**src/rtl/microcode_sequencer.sv**
```systemverilog
`default_nettype none
// ============================================================================
//  Module      : microcode_sequencer
//  Description : Microcode sequencer producing the CPU control word. Holds the
//                instruction register and microstep counter and addresses a
//                synchronous microcode ROM with {flags, opcode, step}. Supports
//                free-run, edge-triggered single-step, halt and a sticky fault
//                flag for microstep counter overflow.
//  Ports       :
//    clk          in   system clock, rising edge
//    rstn         in   asynchronous active-low reset
//    run          in   free-run enable (level)
//    step         in   single-step request, rising edge honoured in WAIT only
//    flags        in   ALU flags, sampled when the ROM address is loaded
//    ir_in        in   opcode from the main bus
//    ucode_addr   out  registered ROM address {flags, ir, step}
//    ucode_data   in   ROM data, valid one cycle after ucode_addr
//    control_word out  active control word, 0 (NOP) outside EXEC
//    cw_valid     out  high during EXEC
//    step_cnt     out  current microstep
//    ir_q         out  instruction register
//    halted       out  sequencer stopped by the halt bit
//    fault        out  sticky microstep overflow indicator
//  Revision    : 1.0 - initial release
// ============================================================================
module microcode_sequencer #(
   parameter int CW_WIDTH     = 32,
   parameter int OPCODE_WIDTH = 8,
   parameter int STEP_WIDTH   = 4,
   parameter int FLAG_WIDTH   = 4,
   parameter int IR_LOAD_BIT  = 31,
   parameter int STEP_RST_BIT = 30,
   parameter int HALT_BIT     = 29
) (
   input  logic                                      clk,
   input  logic                                      rstn,
   input  logic                                      run,
   input  logic                                      step,
   input  logic [FLAG_WIDTH-1:0]                     flags,
   input  logic [OPCODE_WIDTH-1:0]                   ir_in,
   output logic [FLAG_WIDTH+OPCODE_WIDTH+STEP_WIDTH-1:0] ucode_addr,
   input  logic [CW_WIDTH-1:0]                       ucode_data,
   output logic [CW_WIDTH-1:0]                       control_word,
   output logic                                      cw_valid,
   output logic [STEP_WIDTH-1:0]                     step_cnt,
   output logic [OPCODE_WIDTH-1:0]                   ir_q,
   output logic                                      halted,
   output logic                                      fault
);

   localparam int                    c_ADDR_W   = FLAG_WIDTH + OPCODE_WIDTH + STEP_WIDTH;
   localparam logic [STEP_WIDTH-1:0] c_STEP_MAX = '1;
   localparam logic [STEP_WIDTH-1:0] c_STEP_ONE = {{(STEP_WIDTH-1){1'b0}}, 1'b1};

   typedef enum logic [1:0] {
      ST_WAIT   = 2'd0,
      ST_LOOKUP = 2'd1,
      ST_EXEC   = 2'd2,
      ST_HALT   = 2'd3
   } state_t;

   state_t                  r_state;
   state_t                  w_state_nxt;
   logic [STEP_WIDTH-1:0]   r_step;
   logic [STEP_WIDTH-1:0]   w_step_nxt;
   logic [OPCODE_WIDTH-1:0] r_ir;
   logic [OPCODE_WIDTH-1:0] w_ir_nxt;
   logic [c_ADDR_W-1:0]     r_addr;
   logic [c_ADDR_W-1:0]     w_addr_nxt;
   logic                    r_halted;
   logic                    w_halted_nxt;
   logic                    r_fault;
   logic                    w_fault_nxt;
   logic                    r_step_q;
   logic                    w_step_edge;

   // A held step request produces a single edge, so it advances one microstep.
   assign w_step_edge = step & ~r_step_q;

   always_ff @(posedge clk or negedge rstn) begin
      if (!rstn) begin
         r_state  <= ST_WAIT;
         r_step   <= '0;
         r_ir     <= '0;
         r_addr   <= '0;
         r_halted <= 1'b0;
         r_fault  <= 1'b0;
         r_step_q <= 1'b0;
      end else begin
         r_state  <= w_state_nxt;
         r_step   <= w_step_nxt;
         r_ir     <= w_ir_nxt;
         r_addr   <= w_addr_nxt;
         r_halted <= w_halted_nxt;
         r_fault  <= w_fault_nxt;
         r_step_q <= step;
      end
   end

   always_comb begin
      w_state_nxt  = r_state;
      w_step_nxt   = r_step;
      w_ir_nxt     = r_ir;
      w_addr_nxt   = r_addr;
      w_halted_nxt = r_halted;
      w_fault_nxt  = r_fault;
      case (r_state)
         ST_WAIT: begin
            if (run || w_step_edge) begin
               w_state_nxt = ST_LOOKUP;
               w_addr_nxt  = {flags, r_ir, r_step};
            end
         end
         ST_LOOKUP: begin
            // ROM samples r_addr on this edge; its data is valid in EXEC.
            w_state_nxt = ST_EXEC;
         end
         ST_EXEC: begin
            if (ucode_data[HALT_BIT]) begin
               // Halt wins over every other control bit of this word.
               w_state_nxt  = ST_HALT;
               w_halted_nxt = 1'b1;
            end else begin
               if (ucode_data[IR_LOAD_BIT]) begin
                  w_ir_nxt = ir_in;
               end
               if (ucode_data[STEP_RST_BIT]) begin
                  w_step_nxt = '0;
               end else if (r_step == c_STEP_MAX) begin
                  w_step_nxt  = '0;
                  w_fault_nxt = 1'b1;
               end else begin
                  w_step_nxt = r_step + c_STEP_ONE;
               end
               if (run) begin
                  // Next lookup uses the updated opcode/step and live flags.
                  w_state_nxt = ST_LOOKUP;
                  w_addr_nxt  = {flags, w_ir_nxt, w_step_nxt};
               end else begin
                  w_state_nxt = ST_WAIT;
               end
            end
         end
         ST_HALT: begin
            w_state_nxt = ST_HALT;
         end
         default: begin
            w_state_nxt = ST_WAIT;
         end
      endcase
   end

   // Decoded from the state register so an asynchronous reset forces NOP at once.
   assign cw_valid     = (r_state == ST_EXEC);
   assign control_word = cw_valid ? ucode_data : '0;
   assign ucode_addr   = r_addr;
   assign step_cnt     = r_step;
   assign ir_q         = r_ir;
   assign halted       = r_halted;
   assign fault        = r_fault;

endmodule
`default_nettype wire

```
**config.mk**
```make
export PLATFORM = ihp-sg13g2
export DESIGN_NAME = microcode_sequencer
export DESIGN_NICKNAME = d
export VERILOG_FILES = /design/src/rtl/microcode_sequencer.sv
export SDC_FILE = /design/constraint.sdc
export NUM_CORES = 1
export LEC_CHECK = 0
export BUFFER_PORTS_ARGS = -buffer_cell sg13g2_buf_2
export CAP_MARGIN = 20
export CORE_UTILIZATION = 35
export DETAILED_ROUTE_END_ITERATION = 12
export GPL_ROUTABILITY_DRIVEN = 0
export PLACE_DENSITY = 0.65
export REMOVE_ABC_BUFFERS = 1
export SLEW_MARGIN = 20
export SYNTH_ARGS = -nofsm -noshare
export SYNTH_HDL_FRONTEND = slang
export SYNTH_SLANG_ARGS = --single-unit
```
**constraint.sdc**
```tcl
create_clock -name clk -period 1.2 [get_ports clk]
set_clock_uncertainty 0.15 [all_clocks]
set_input_delay 0.06 -clock clk [delete_from_list [all_inputs] [get_ports clk]]
set_output_delay 0.06 -clock clk [all_outputs]
set_load 0.05 [all_outputs]
```
; ---- After elaboration in Yosys (flattened, before gate mapping)
; Cells that the tools add are included.
[word_totals]
reg_bits = 33
inputBits = 48
[classes]
add_sub_neg = 1
eq_ne = 7
mux = 12
bitwise = 4
reduce_logical = 7
[op_table]
columns = op, n
row1 = 16-bit 2-to-1 mux, 3
row2 = 32-bit 2-to-1 mux, 1
row3 = 16-bit case mux with 2 select lines, 1
row4 = 4-bit 2-to-1 mux, 2
row5 = 8-bit 2-to-1 mux, 1
row6 = 2-bit case mux with 4 select lines, 1
row7 = 4-bit AND reduction, 2
row8 = "2-bit != test, second input constant", 3
row9 = "4-bit by 1-bit adder with 4-bit output, second input constant", 1
row10 = "2-bit == test, second input constant", 2
row11 = "4-bit == test, second input constant", 1
row12 = 2-bit 2-to-1 mux, 2
row13 = 2-bit AND reduction, 2
row14 = 1-bit inverter, 3
row15 = "2-bit by 1-bit == test with 1-bit output, second input constant", 1
row16 = 2-bit zero test, 1
row17 = 2-bit nonzero test, 1
row18 = 1-bit bitwise AND, 1
row19 = 1-bit logical OR, 1
row20 = 1-bit 2-to-1 mux, 1

; ---- Depth between registers and ports, before layout
; Gate-level depths: netlist of run 1.
[depth]
depth_word = 6
ltp_mapped = 6

; ---- Worst setup path after synthesis of run 1
; No wires, ideal clock.
[synth_path]
path_kind = reg-to-reg
from = register r_step[0], in the netlist step_cnt[0]
to = register r_addr[3], in the netlist ucode_addr[3]
setup_time_ns = 0.126
arrival_ns = 0.876
required_time_ns = 0.924
slack_ns = 0.047
stages_incl_launch_ff = 6
n_path_buf = 1
cell_sequence = dfrbpq_1 > buf_2 > nand3_1 > and2_1 > o21ai_1 > a22oi_1
[synth_via]
elab_chain_len = 6
word_cells_on_any_way = 7
[synth_rtl]
columns = item, line
row1 = from (decl), 64  ; logic [STEP_WIDTH-1:0] r_step;
row2 = from (signal assigned), 91  ; r_step <= w_step_nxt;
row3 = 4-bit by 1-bit adder with 4-bit output or 4-bit == test (tied branches), "133, 129"
row4 = 4-bit 2-to-1 mux (*), 129  ; end else if (r_step == c_STEP_MAX) begin
row5 = 4-bit 2-to-1 mux (*), 127  ; if (ucode_data[STEP_RST_BIT]) begin
row6 = 16-bit 2-to-1 mux (*), 135  ; if (run) begin
row7 = 16-bit 2-to-1 mux (*), 119  ; if (ucode_data[HALT_BIT]) begin
row8 = 16-bit case mux with 2 select lines (*), 107  ; case (r_state)
row9 = to (signal assigned), 93  ; r_addr <= w_addr_nxt;
row10 = to (decl), 68  ; logic [c_ADDR_W-1:0] r_addr;
; Mark *: on every way between the ends. The rest lies on a longest branch, timed or not. The select of a mux whose other input is x is not followed.
; A chain may end at the register's enable or synchronous reset.

; ---- Final worst setup path of run 1
[layout_path]
from = register r_state[0]
to = output control_word[9]
[layout_via]
elab_chain_len = 2
[layout_rtl]
columns = item, line
row1 = from (decl), 62  ; state_t r_state;
row2 = from (signal assigned), 90  ; r_state <= w_state_nxt;
row3 = 2-bit == test, 154  ; assign cw_valid = (r_state == ST_EXEC);
row4 = 32-bit 2-to-1 mux, 155  ; assign control_word = cw_valid ? ucode_data : '0;
row5 = to (decl), 43  ; output logic [CW_WIDTH-1:0] control_word,
; No other way between the ends.

==> results of run 1 <==
-- layout by cell type, fill, tap and decap left out, drive strengths merged --
cell type,count
nand2b,3
dfrbpq,33
nor4,3
nor3,3
and2,32
buf,144
or4,1
o21ai,7
nor2,5
a21o,2
dlygate4sd3,17
nand2,6
or2,3
a22oi,6
nor2b,4
inv,17
a21oi,5
mux2,29
nand3,1
-- metal layers --
| layer | part of all wire | wire [µm] |
|---|---|---|
| Metal5 | 0 | 0 |
| Metal4 | 0.0080 | 66 |
| Metal3 | 0.48 | 3980 |
| Metal2 | 0.51 | 4160 |
-- final timing paths --
check / startpoint / to / slack, ns / cells past startpoint
worst max-delay path: r_state[0] / control_word[9] / 0.04 / 6
worst min-delay path: ucode_data[31] / ir_q[2] / 0.09 / 4
worst max register to register: r_state[0] / ir_q[4] / 0.07 / 6
worst min register to register: ucode_addr[3] / ucode_addr[3] / 0.15 / 2
max in group asynchronous: rstn / ucode_addr[14] / 0.35 / 3
min in group asynchronous: rstn / ucode_addr[3] / 0.27 / 2
-- kinds of logic after synthesis --
family / after synthesis / synth area share
AOI/OAI and AO/OA: 20 / 0.0654
buffers and inverters: 20 / 0.0506
DFF: 33 / 0.530
muxes: 29 / 0.173
and+or+nand+nor: 61 / 0.181
-- power breakdown --
part	internal, mW	switching, mW	total, mW
logic	0.190	0.261	0.451
clock network	0.292	0.277	0.569
registers	1.59	0.0380	1.63
total	2.07	0.576	2.65
-- sequential cells by signal, indices dropped and copies added (netlist names) --
| register | count |
|---|---|
| fault | 1 |
| halted | 1 |
| ir_q | 8 |
| r_state | 2 |
| r_step_q | 1 |
| step_cnt | 4 |
| ucode_addr | 16 |
-- final cells by class --
class / instances / area, µm² / share of cell area
Clock buffer: 9 / 131 / 0.0263
Clock inverter: 7 / 38.1 / 0.00768
Inverter: 10 / 59.9 / 0.0121
Multi-Input combinational cell: 110 / 1290 / 0.260
Sequential cell: 33 / 1620 / 0.326
Timing Repair Buffer: 152 / 1830 / 0.368
-- through the flow --
step | util | instances | setup TNS (ns) | instance area, µm²
2_1_floorplan | - | 153 | -1.77 | 2960
3_3_place_gp | 0.490 | 284 | 0 | 4120
3_5_place_dp | 0.490 | 284 | 0 | 4120
4_1_cts | 0.567 | 318 | 0 | 4760
5_1_grt | 0.591 | 321 | -0.140 | 4960
6_report | 0.591 | 321 | 0 | 4960
-- timing repair --
item,in CTS,in global routing
pin swaps,0,7
hold buffers,17,0
setup endpoints to repair,29,41
resized for setup,32,26
setup buffers,1,3
hold endpoints to repair,30,0
-- critical path, delay by kind of cell, from the launching register on --
| kind | cells | cell delay (ns) |
|---|---|---|
| buffers and inverters | 4 | 0.33 |
| DFF | 1 | 0.18 |
| and+or+nand+nor | 2 | 0.23 |
==> flow_summary.ini, run 1 <==
[outcome]
outcome = finished clean

[cts]
root_buffer = buf_4
htreeDepth = 3
clkLatencyLatePin_ns = 0.22
clk_path_buf_depth = 2
cts_tree = built
clkTransAtPathRegs_ns = 0.04
clock_sinks = 33
numCtsBuffers = 9

[setup_path]
cpMaxStageDelayCell = dfrbpq_1
cp.required_ns = 0.99
critPathMostFrequentCell = buf_8
worstSetupPathType = flop to output pin
worstPathCellList = nand2b_2 -> inv_4 -> buf_8 -> buf_8 -> and2_1 -> buf_8
critPathLaunchType = flop
cp-end-kind = output pin
crit_fanout = 8
worstPathArrival_ns = 0.95
cp_slowest_stage_delay_ns = 0.18

[synth]
synth_cell_types = 23
synth.yosys.seq_area_share = 0.530
synth_flop_cell = dfrbpq_1
synth_area_leader_cell = dfrbpq_1
ys_seq_elements = 33
synth_area_leaders = dfrbpq_1 (53%), mux2_1 (17%), and2_1 (9.5%)
avgSynthCellArea_um2 = 18.7
synth_top_area_frac = 0.530
synthCells = 163
yosys-top-cells-count = dfrbpq_1 (33), and2_1 (32), mux2_1 (29)
yosysMostFrequentCell = dfrbpq_1
ys.warnings.count = 1
netlist_area_um2 = 3050

[timing]
report.final.slew_viol_count = 0
setup_viol = 0
holdWs_ns = 0.0851
hold_violations = 0
drv_fanout = 0
max_freq_mhz = 863
slew-limit-headroom = 0.912
tightest_slew_ns = 0.220
fin_crit_sh = 0.966
rsz0062_at_grt = yes
post-route-min-period_ns = 1.16
setup_slack_ns = 0.0412

[worst_hold_path]
worstHoldPathType = input port to flop

[placement]
place_ws_ns = 0.0450
portBuffers = 110
detailed_place_hpwl_um = 6240

[global_routing]
grt_use_metal2 = 0.169
metal3_usage = 0.114
use_metal4 = 0
grt_max_degree = 9
grt_busiest_layer = Metal2
grt_pass1_wl_um = 12100
grt_overflow_total = 0
grt_pass1_vias = 1730
antenna_found_initial = 0
track_usage = 0.0692

[route]
wl_um = 8220
drc_errors = 0
ant_nets = 0
wl_per_cell_um = 25.6
vias = 1596
vias_per_cell = 4.97
drtPass1Iterations = 4
drtIter0Drc = 84

[finish]
nFillCells = 428
syn_to_final_growth_pct = 62.8
fin_nets = 364
drive_gt1_frac = 0.424
antenna_cells = 0

[floorplanning]
ios = 111
tap_cells = 0
initial_utilization = 0.363
die-area_um2 = 16500
dieHeight_um = 128
die_width_um = 128
row_count = 24
core-area_um2 = 8400

[pwr]
power_mw = 2.65
p_leak_nw = 264
power_density_nw_per_um2 = 533
ir_worst_vdd_uv = 4710

[flow_run]
cap_violations = 0
Note: power is estimated with default switching activity, not from simulation.
==> run 2, diff against run 1 <==
--- a/config.mk
+++ b/config.mk
@@ -7,2 +7,3 @@
 export LEC_CHECK = 0
+export ABC_AREA = 1
 export BUFFER_PORTS_ARGS = -buffer_cell sg13g2_buf_2
@@ -12,3 +13,3 @@
 export GPL_ROUTABILITY_DRIVEN = 0
-export PLACE_DENSITY = 0.65
+export PLACE_DENSITY = 0.66
 export REMOVE_ABC_BUFFERS = 1
--- a/constraint.sdc
+++ b/constraint.sdc
@@ -4,2 +4,2 @@
 set_output_delay 0.06 -clock clk [all_outputs]
-set_load 0.05 [all_outputs]
+set_load 0.01 [all_outputs]
==> run 2 against run 1 <==
  * Setup slack improved by 0.012 ns
  * Clock-buffer cell count did not move
  * Clock power barely moved
  * Synthesized area fell by 2.0%
  * Worst hold slack got worse by 0.085 ns
  * Total power rose by 42%
  * Sequential power rose by 38%
  * Largest cell class is now sequential cells
==> flow_summary.ini, run 2 <==
[global_routing]
metal3_usage = 0.116
grt_pass1_vias = 1843
grt_busiest_layer = Metal2
grt_overflow_total = 0
use_metal4 = 0
grt_max_degree = 9
grt_pass1_wl_um = 12000
antenna_found_initial = 0
track_usage = 0.0674
grt_use_metal2 = 0.158

[route]
drtPass1Iterations = 4
vias = 1671
ant_nets = 0
wl_um = 7920
vias_per_cell = 4.75
drc_errors = 0
wl_per_cell_um = 22.5
drtIter0Drc = 71

[synth]
avgSynthCellArea_um2 = 15.9
synth.yosys.seq_area_share = 0.541
synth_cell_types = 20
netlist_area_um2 = 2990
yosys-top-cells-count = nor2b_1 (37), dfrbpq_1 (33), a21oi_1 (22)
ys_seq_elements = 33
synth_area_leaders = dfrbpq_1 (54%), nor2b_1 (11%), a21oi_1 (6.7%)
synthCells = 188
synth_top_area_frac = 0.541
synth_area_leader_cell = dfrbpq_1
yosysMostFrequentCell = nor2b_1
ys.warnings.count = 1
synth_flop_cell = dfrbpq_1

[timing]
fin_crit_sh = 0.956
max_freq_mhz = 872
slew-limit-headroom = 0.911
holdWs_ns = 0.000369
setup_viol = 0
setup_slack_ns = 0.0527
post-route-min-period_ns = 1.15
drv_fanout = 0
hold_violations = 0
setup_tns_ns = 0
report.final.slew_viol_count = 0
tightest_slew_ns = 0.224
rsz0062_at_grt = yes

[finish]
largest_reg_flops = 16
nFillCells = 484
multi_input_comb_area_um2 = 1210
ff_latch_area_um2 = 1620
drive_gt1_frac = 0.406
antenna_cells = 0
fin_nets = 395
layout_commonest_cell = buf_2
syn_to_final_growth_pct = 56.7
final_cell_mix = buf_2 (113), nor2b_1 (32), dfrbpq_1 (31), inv_1 (22), a21oi_1 (22)

[outcome]
outcome = finished clean

[pwr]
ir_worst_vdd_uv = 6420
power_mw = 3.77
p_leak_nw = 258
power_frac_seq = 0.599
internal_power_mw = 2.89
sw_frac_of_total = 0.234
power_density_nw_per_um2 = 804
combPwrFrac = 0.251
power_frac_clock = 0.151
p_sw_mw = 0.881

[worst_hold_path]
worstHoldPathCells = 4
worstHoldPathType = input port to flop
min-delay-start = ucode_data[29]
worstHoldEndpoint = halted

[floorplanning]
initial_utilization = 0.359
tap_cells = 0
row_count = 24
dieHeight_um = 127
ios = 111
die-area_um2 = 16200
core-area_um2 = 8320
die_width_um = 127

[cts]
clock_sinks = 33
clkTransAtPathRegs_ns = 0.04
root_buffer = buf_4
htreeDepth = 3
clkLatencyLatePin_ns = 0.22
cts_tree = built
numCtsBuffers = 9
clk_path_buf_depth = 2

[placement]
portBuffers = 110
detailed_place_hpwl_um = 6390
place_ws_ns = 0.0258

[setup_path]
cp.required_ns = 1.15
reg2reg_slack_ns = 0.05
rr_worst_depth = 8
rr_endpoint = ucode_addr[4]
r2r_start = r_state[1]
critPathLaunchType = flop
worstPathArrival_ns = 1.10
cp-end-kind = flop
worstSetupPathType = flop to flop
crit_fanout = 6

[flow_run]
cap_violations = 0
## run 2: per-stage QoR
| stage | area [µm²] | cells | util |
|---|---|---|---|
| after floorplan | 2910 | 180 | - |
| after global placement | 4070 | 311 | 0.489 |
| after detailed placement | 4070 | 311 | 0.489 |
| after CTS | 4570 | 346 | 0.550 |
| after global routing | 4680 | 352 | 0.563 |
| final | 4680 | 352 | 0.563 |
## run 2: worst max-delay path, cell delays in order (launching register included)
cell and delay (ns):
dfrbpq_2 0.20, inv_4 0.03, nor2_2 0.08, inv_4 0.05, nor2b_2 0.13, buf_1 0.18, nor2b_1 0.06, a21oi_1 0.08
a21oi_1 0.06
## run 2: worst max path at each step
| stage | startpoint | endpoint | slack, ns |
|---|---|---|---|
| global route | r_state[1] | ucode_addr[7] | -0.006 |
| global placement | r_state[0] | ucode_addr[6] | 0.1 |
| CTS | r_state[0] | ucode_addr[6] | 0.03 |
| floorplan | r_state[1] | ir_q[0] | -0.28 |
| detailed placement | r_state[0] | ucode_addr[6] | 0.03 |
| finish | r_state[1] | ucode_addr[4] | 0.05 |
## run 2: area by class of cell
cell class / count / area share
repair buffers: 156 / 0.336
clock inverters: 7 / 0.00814
clock buffers: 9 / 0.0279
inverters: 18 / 0.0236
flip-flops and latches: 33 / 0.346
multi-input cells: 129 / 0.259
## run 2: logic make-up (layout without fill, tap and decap cells)
group	Yosys count	count (layout)	share of synthesized area
AOI/OAI and AO/OA	33	33	0.102
buffers and inverters	26	190	0.0607
DFF	33	33	0.541
muxes	8	8	0.0486
and+or+nand+nor	88	88	0.248
## run 2: timing repair
action,in CTS,in global routing
hold buffers,19,0
gates cloned,0,0
setup buffers,0,6
endpoints found under the hold margin,30,0
resized for setup,8,16
pin swaps,0,2
setup endpoints to repair,28,42
## run 2: layer usage
layer | vias to the layer above | routed length [µm]
Metal1 | 955 | -
Metal3 | 14 | 3850
Metal2 | 702 | 4000
Metal5 | - | 0
Metal4 | 0 | 68
## run 2: power groups by stage
stage                     Sequential (mW)  Combinational (mW)  Clock [mW]
after CTS                            2.26               0.966       0.574
after global placement               2.28               0.912           0
final                                2.25               0.945       0.568
after detailed placement             2.28               0.926           0
after floorplan                      2.32               0.360           0
after global routing                 2.31                1.05       0.621
==> run 3, diff against run 2 <==
CORE_UTILIZATION = 45   (was 35)
PLACE_DENSITY = 0.82   (was 0.66)
==> run 3 against run 2 <==
  * First-iteration DRC count grew 73%
  * Sequential share of layout area shrank 0.93 points
  * Wire length grew 3.0%
  * Critical endpoint is now control_word[6]
  * Largest cell class is now non-clock buffers
  * Highest routed layer unchanged
==> flow_summary.ini, run 3 (synthesis results as in run 2) <==
[outcome]
outcome = finished clean

[timing]
report.final.slew_viol_count = 0
setup_viol = 0
fin_crit_sh = 0.977
setup_slack_ns = 0.0274
setup_tns_ns = 0
drv_fanout = 0
tightest_slew_ns = 0.229
post-route-min-period_ns = 1.17
slew-limit-headroom = 0.909
rsz0062_at_grt = yes
max_freq_mhz = 853
hold_violations = 0

[route]
drtIter0Drc = 123
vias = 1759
wl_um = 8150
drtPass1Iterations = 4
vias_per_cell = 4.89
drc_errors = 0
ant_nets = 0
wl_per_cell_um = 22.6

[finish]
syn_to_final_growth_pct = 61.0
final_cell_mix = buf_2 (115), dfrbpq_1 (31), nor2b_1 (30), buf_1 (24)
final_cells = 360
layout_commonest_cell = buf_2
drive_gt1_frac = 0.408
ff_latch_area_um2 = 1620
fin_util = 0.747
fin_nets = 403
nFillCells = 312
multi_input_comb_area_um2 = 1220
largest_reg_flops = 16
antenna_cells = 0

[flow_run]
cap_violations = 0

[pwr]
internal_power_mw = 2.89
sw_frac_of_total = 0.237
power_frac_seq = 0.597
p_leak_nw = 139
ir_worst_vdd_uv = 6440
power_frac_clock = 0.150
combPwrFrac = 0.254
power_density_nw_per_um2 = 786
p_sw_mw = 0.895

[cts]
numCtsBuffers = 9
htreeDepth = 3
root_buffer = buf_4
clock_sinks = 33
clkLatencyLatePin_ns = 0.22
clk_path_buf_depth = 2
cts_tree = built
clkTransAtPathRegs_ns = 0.04

[worst_hold_path]
worstHoldPathType = input port to flop
worstHoldPathCells = 4

[setup_path]
cp-end-kind = output pin
cp.required_ns = 0.99
worstPathArrival_ns = 0.96
worstSetupPathType = flop to output pin
rr_worst_depth = 8
crit_fanout = 8
critPathLaunchType = flop

[global_routing]
grt_max_degree = 9
grt_pass1_vias = 1789
antenna_found_initial = 0
track_usage = 0.0810
grt_pass1_wl_um = 12300
grt_overflow_total = 0

[floorplanning]
ios = 111
die-area_um2 = 13600
dieHeight_um = 116
tap_cells = 0
initial_utilization = 0.464
core-area_um2 = 6440
row_count = 21
die_width_um = 116

[placement]
place_ws_ns = 0.0361
dpl.cell_count = 313
portBuffers = 110
detailed_place_hpwl_um = 6280
[run 3: cell types whose count changed in the layout (fill, tap and decap cells not counted)]
cell	previous run	this run
buf_1	18	24
buf_16	0	2
buf_2	113	115
buf_4	13	11
nor2b_1	32	30
nor2b_2	6	8
dlygate4sd2_1	0	1
dlygate4sd3_1	19	18
[run 3: worst max-delay path, cell delays in order, from the launching register on]
cell and delay [ns]:
dfrbpq_2 0.21, inv_4 0.03, nor2_2 0.08, inv_4 0.05, buf_8 0.08, buf_16 0.07, buf_16 0.07, nor2b_1 0.05
buf_2 0.09
[run 3: cell type report]
cell class,count,share of cell area
multi-input cells,129,0.253
clock buffers,9,0.0271
inverters,18,0.0230
clock inverters,7,0.00792
repair buffers,164,0.352
flip-flops and latches,33,0.337
[run 3: metrics by stage]
step | area, µm² | hold WS (ns) | power [mW]
2_1_floorplan | 2910 | -0.0578 | 2.68
3_3_place_gp | 4090 | 0.00753 | 3.17
3_5_place_dp | 4090 | 0.00657 | 3.20
4_1_cts | 4660 | 0.0146 | 3.81
5_1_grt | 4810 | 0.0428 | 4.00
6_report | 4810 | 0.0314 | 3.78
[run 3: metal layers]
metal   routed length [µm]  track usage  vias to the layer above
Metal4                  75            0                        0
Metal2                5080        0.234                      765
Metal3                2990        0.108                       24
Metal1                   -            -                      970
Metal5                   0            0                        -
[run 3: power by group through the flow]
stage               combinational [mW]  clock, mW  sequential (mW)
finish                           0.960      0.567             2.26
global route                      1.08      0.624             2.30
CTS                              0.967      0.583             2.26
detailed placement               0.927          0             2.27
global placement                 0.910          0             2.26
floorplan                        0.360          0             2.32
[run 3: final timing paths]
| kind | from | slack [ns] | to |
|---|---|---|---|
| worst max-delay path | r_state[1] | 0.03 | control_word[6] |
| worst min-delay path | ucode_data[29] | 0.03 | halted |
| worst max register to register | r_state[1] | 0.06 | ir_q[6] |
| worst min register to register | fault | 0.14 | fault |
| max in group asynchronous | rstn | 0.32 | ucode_addr[7] |
| min in group asynchronous | rstn | 0.28 | ir_q[2] |
[run 3: what timing repair did]
| action | CTS | global route |
|---|---|---|
| pin swaps | 1 | 2 |
| gates resized for setup | 9 | 21 |
| endpoints found under the hold margin | 27 | 0 |
| setup endpoints to repair | 19 | 41 |
| hold buffers | 19 | 0 |
| setup buffers | 5 | 9 |
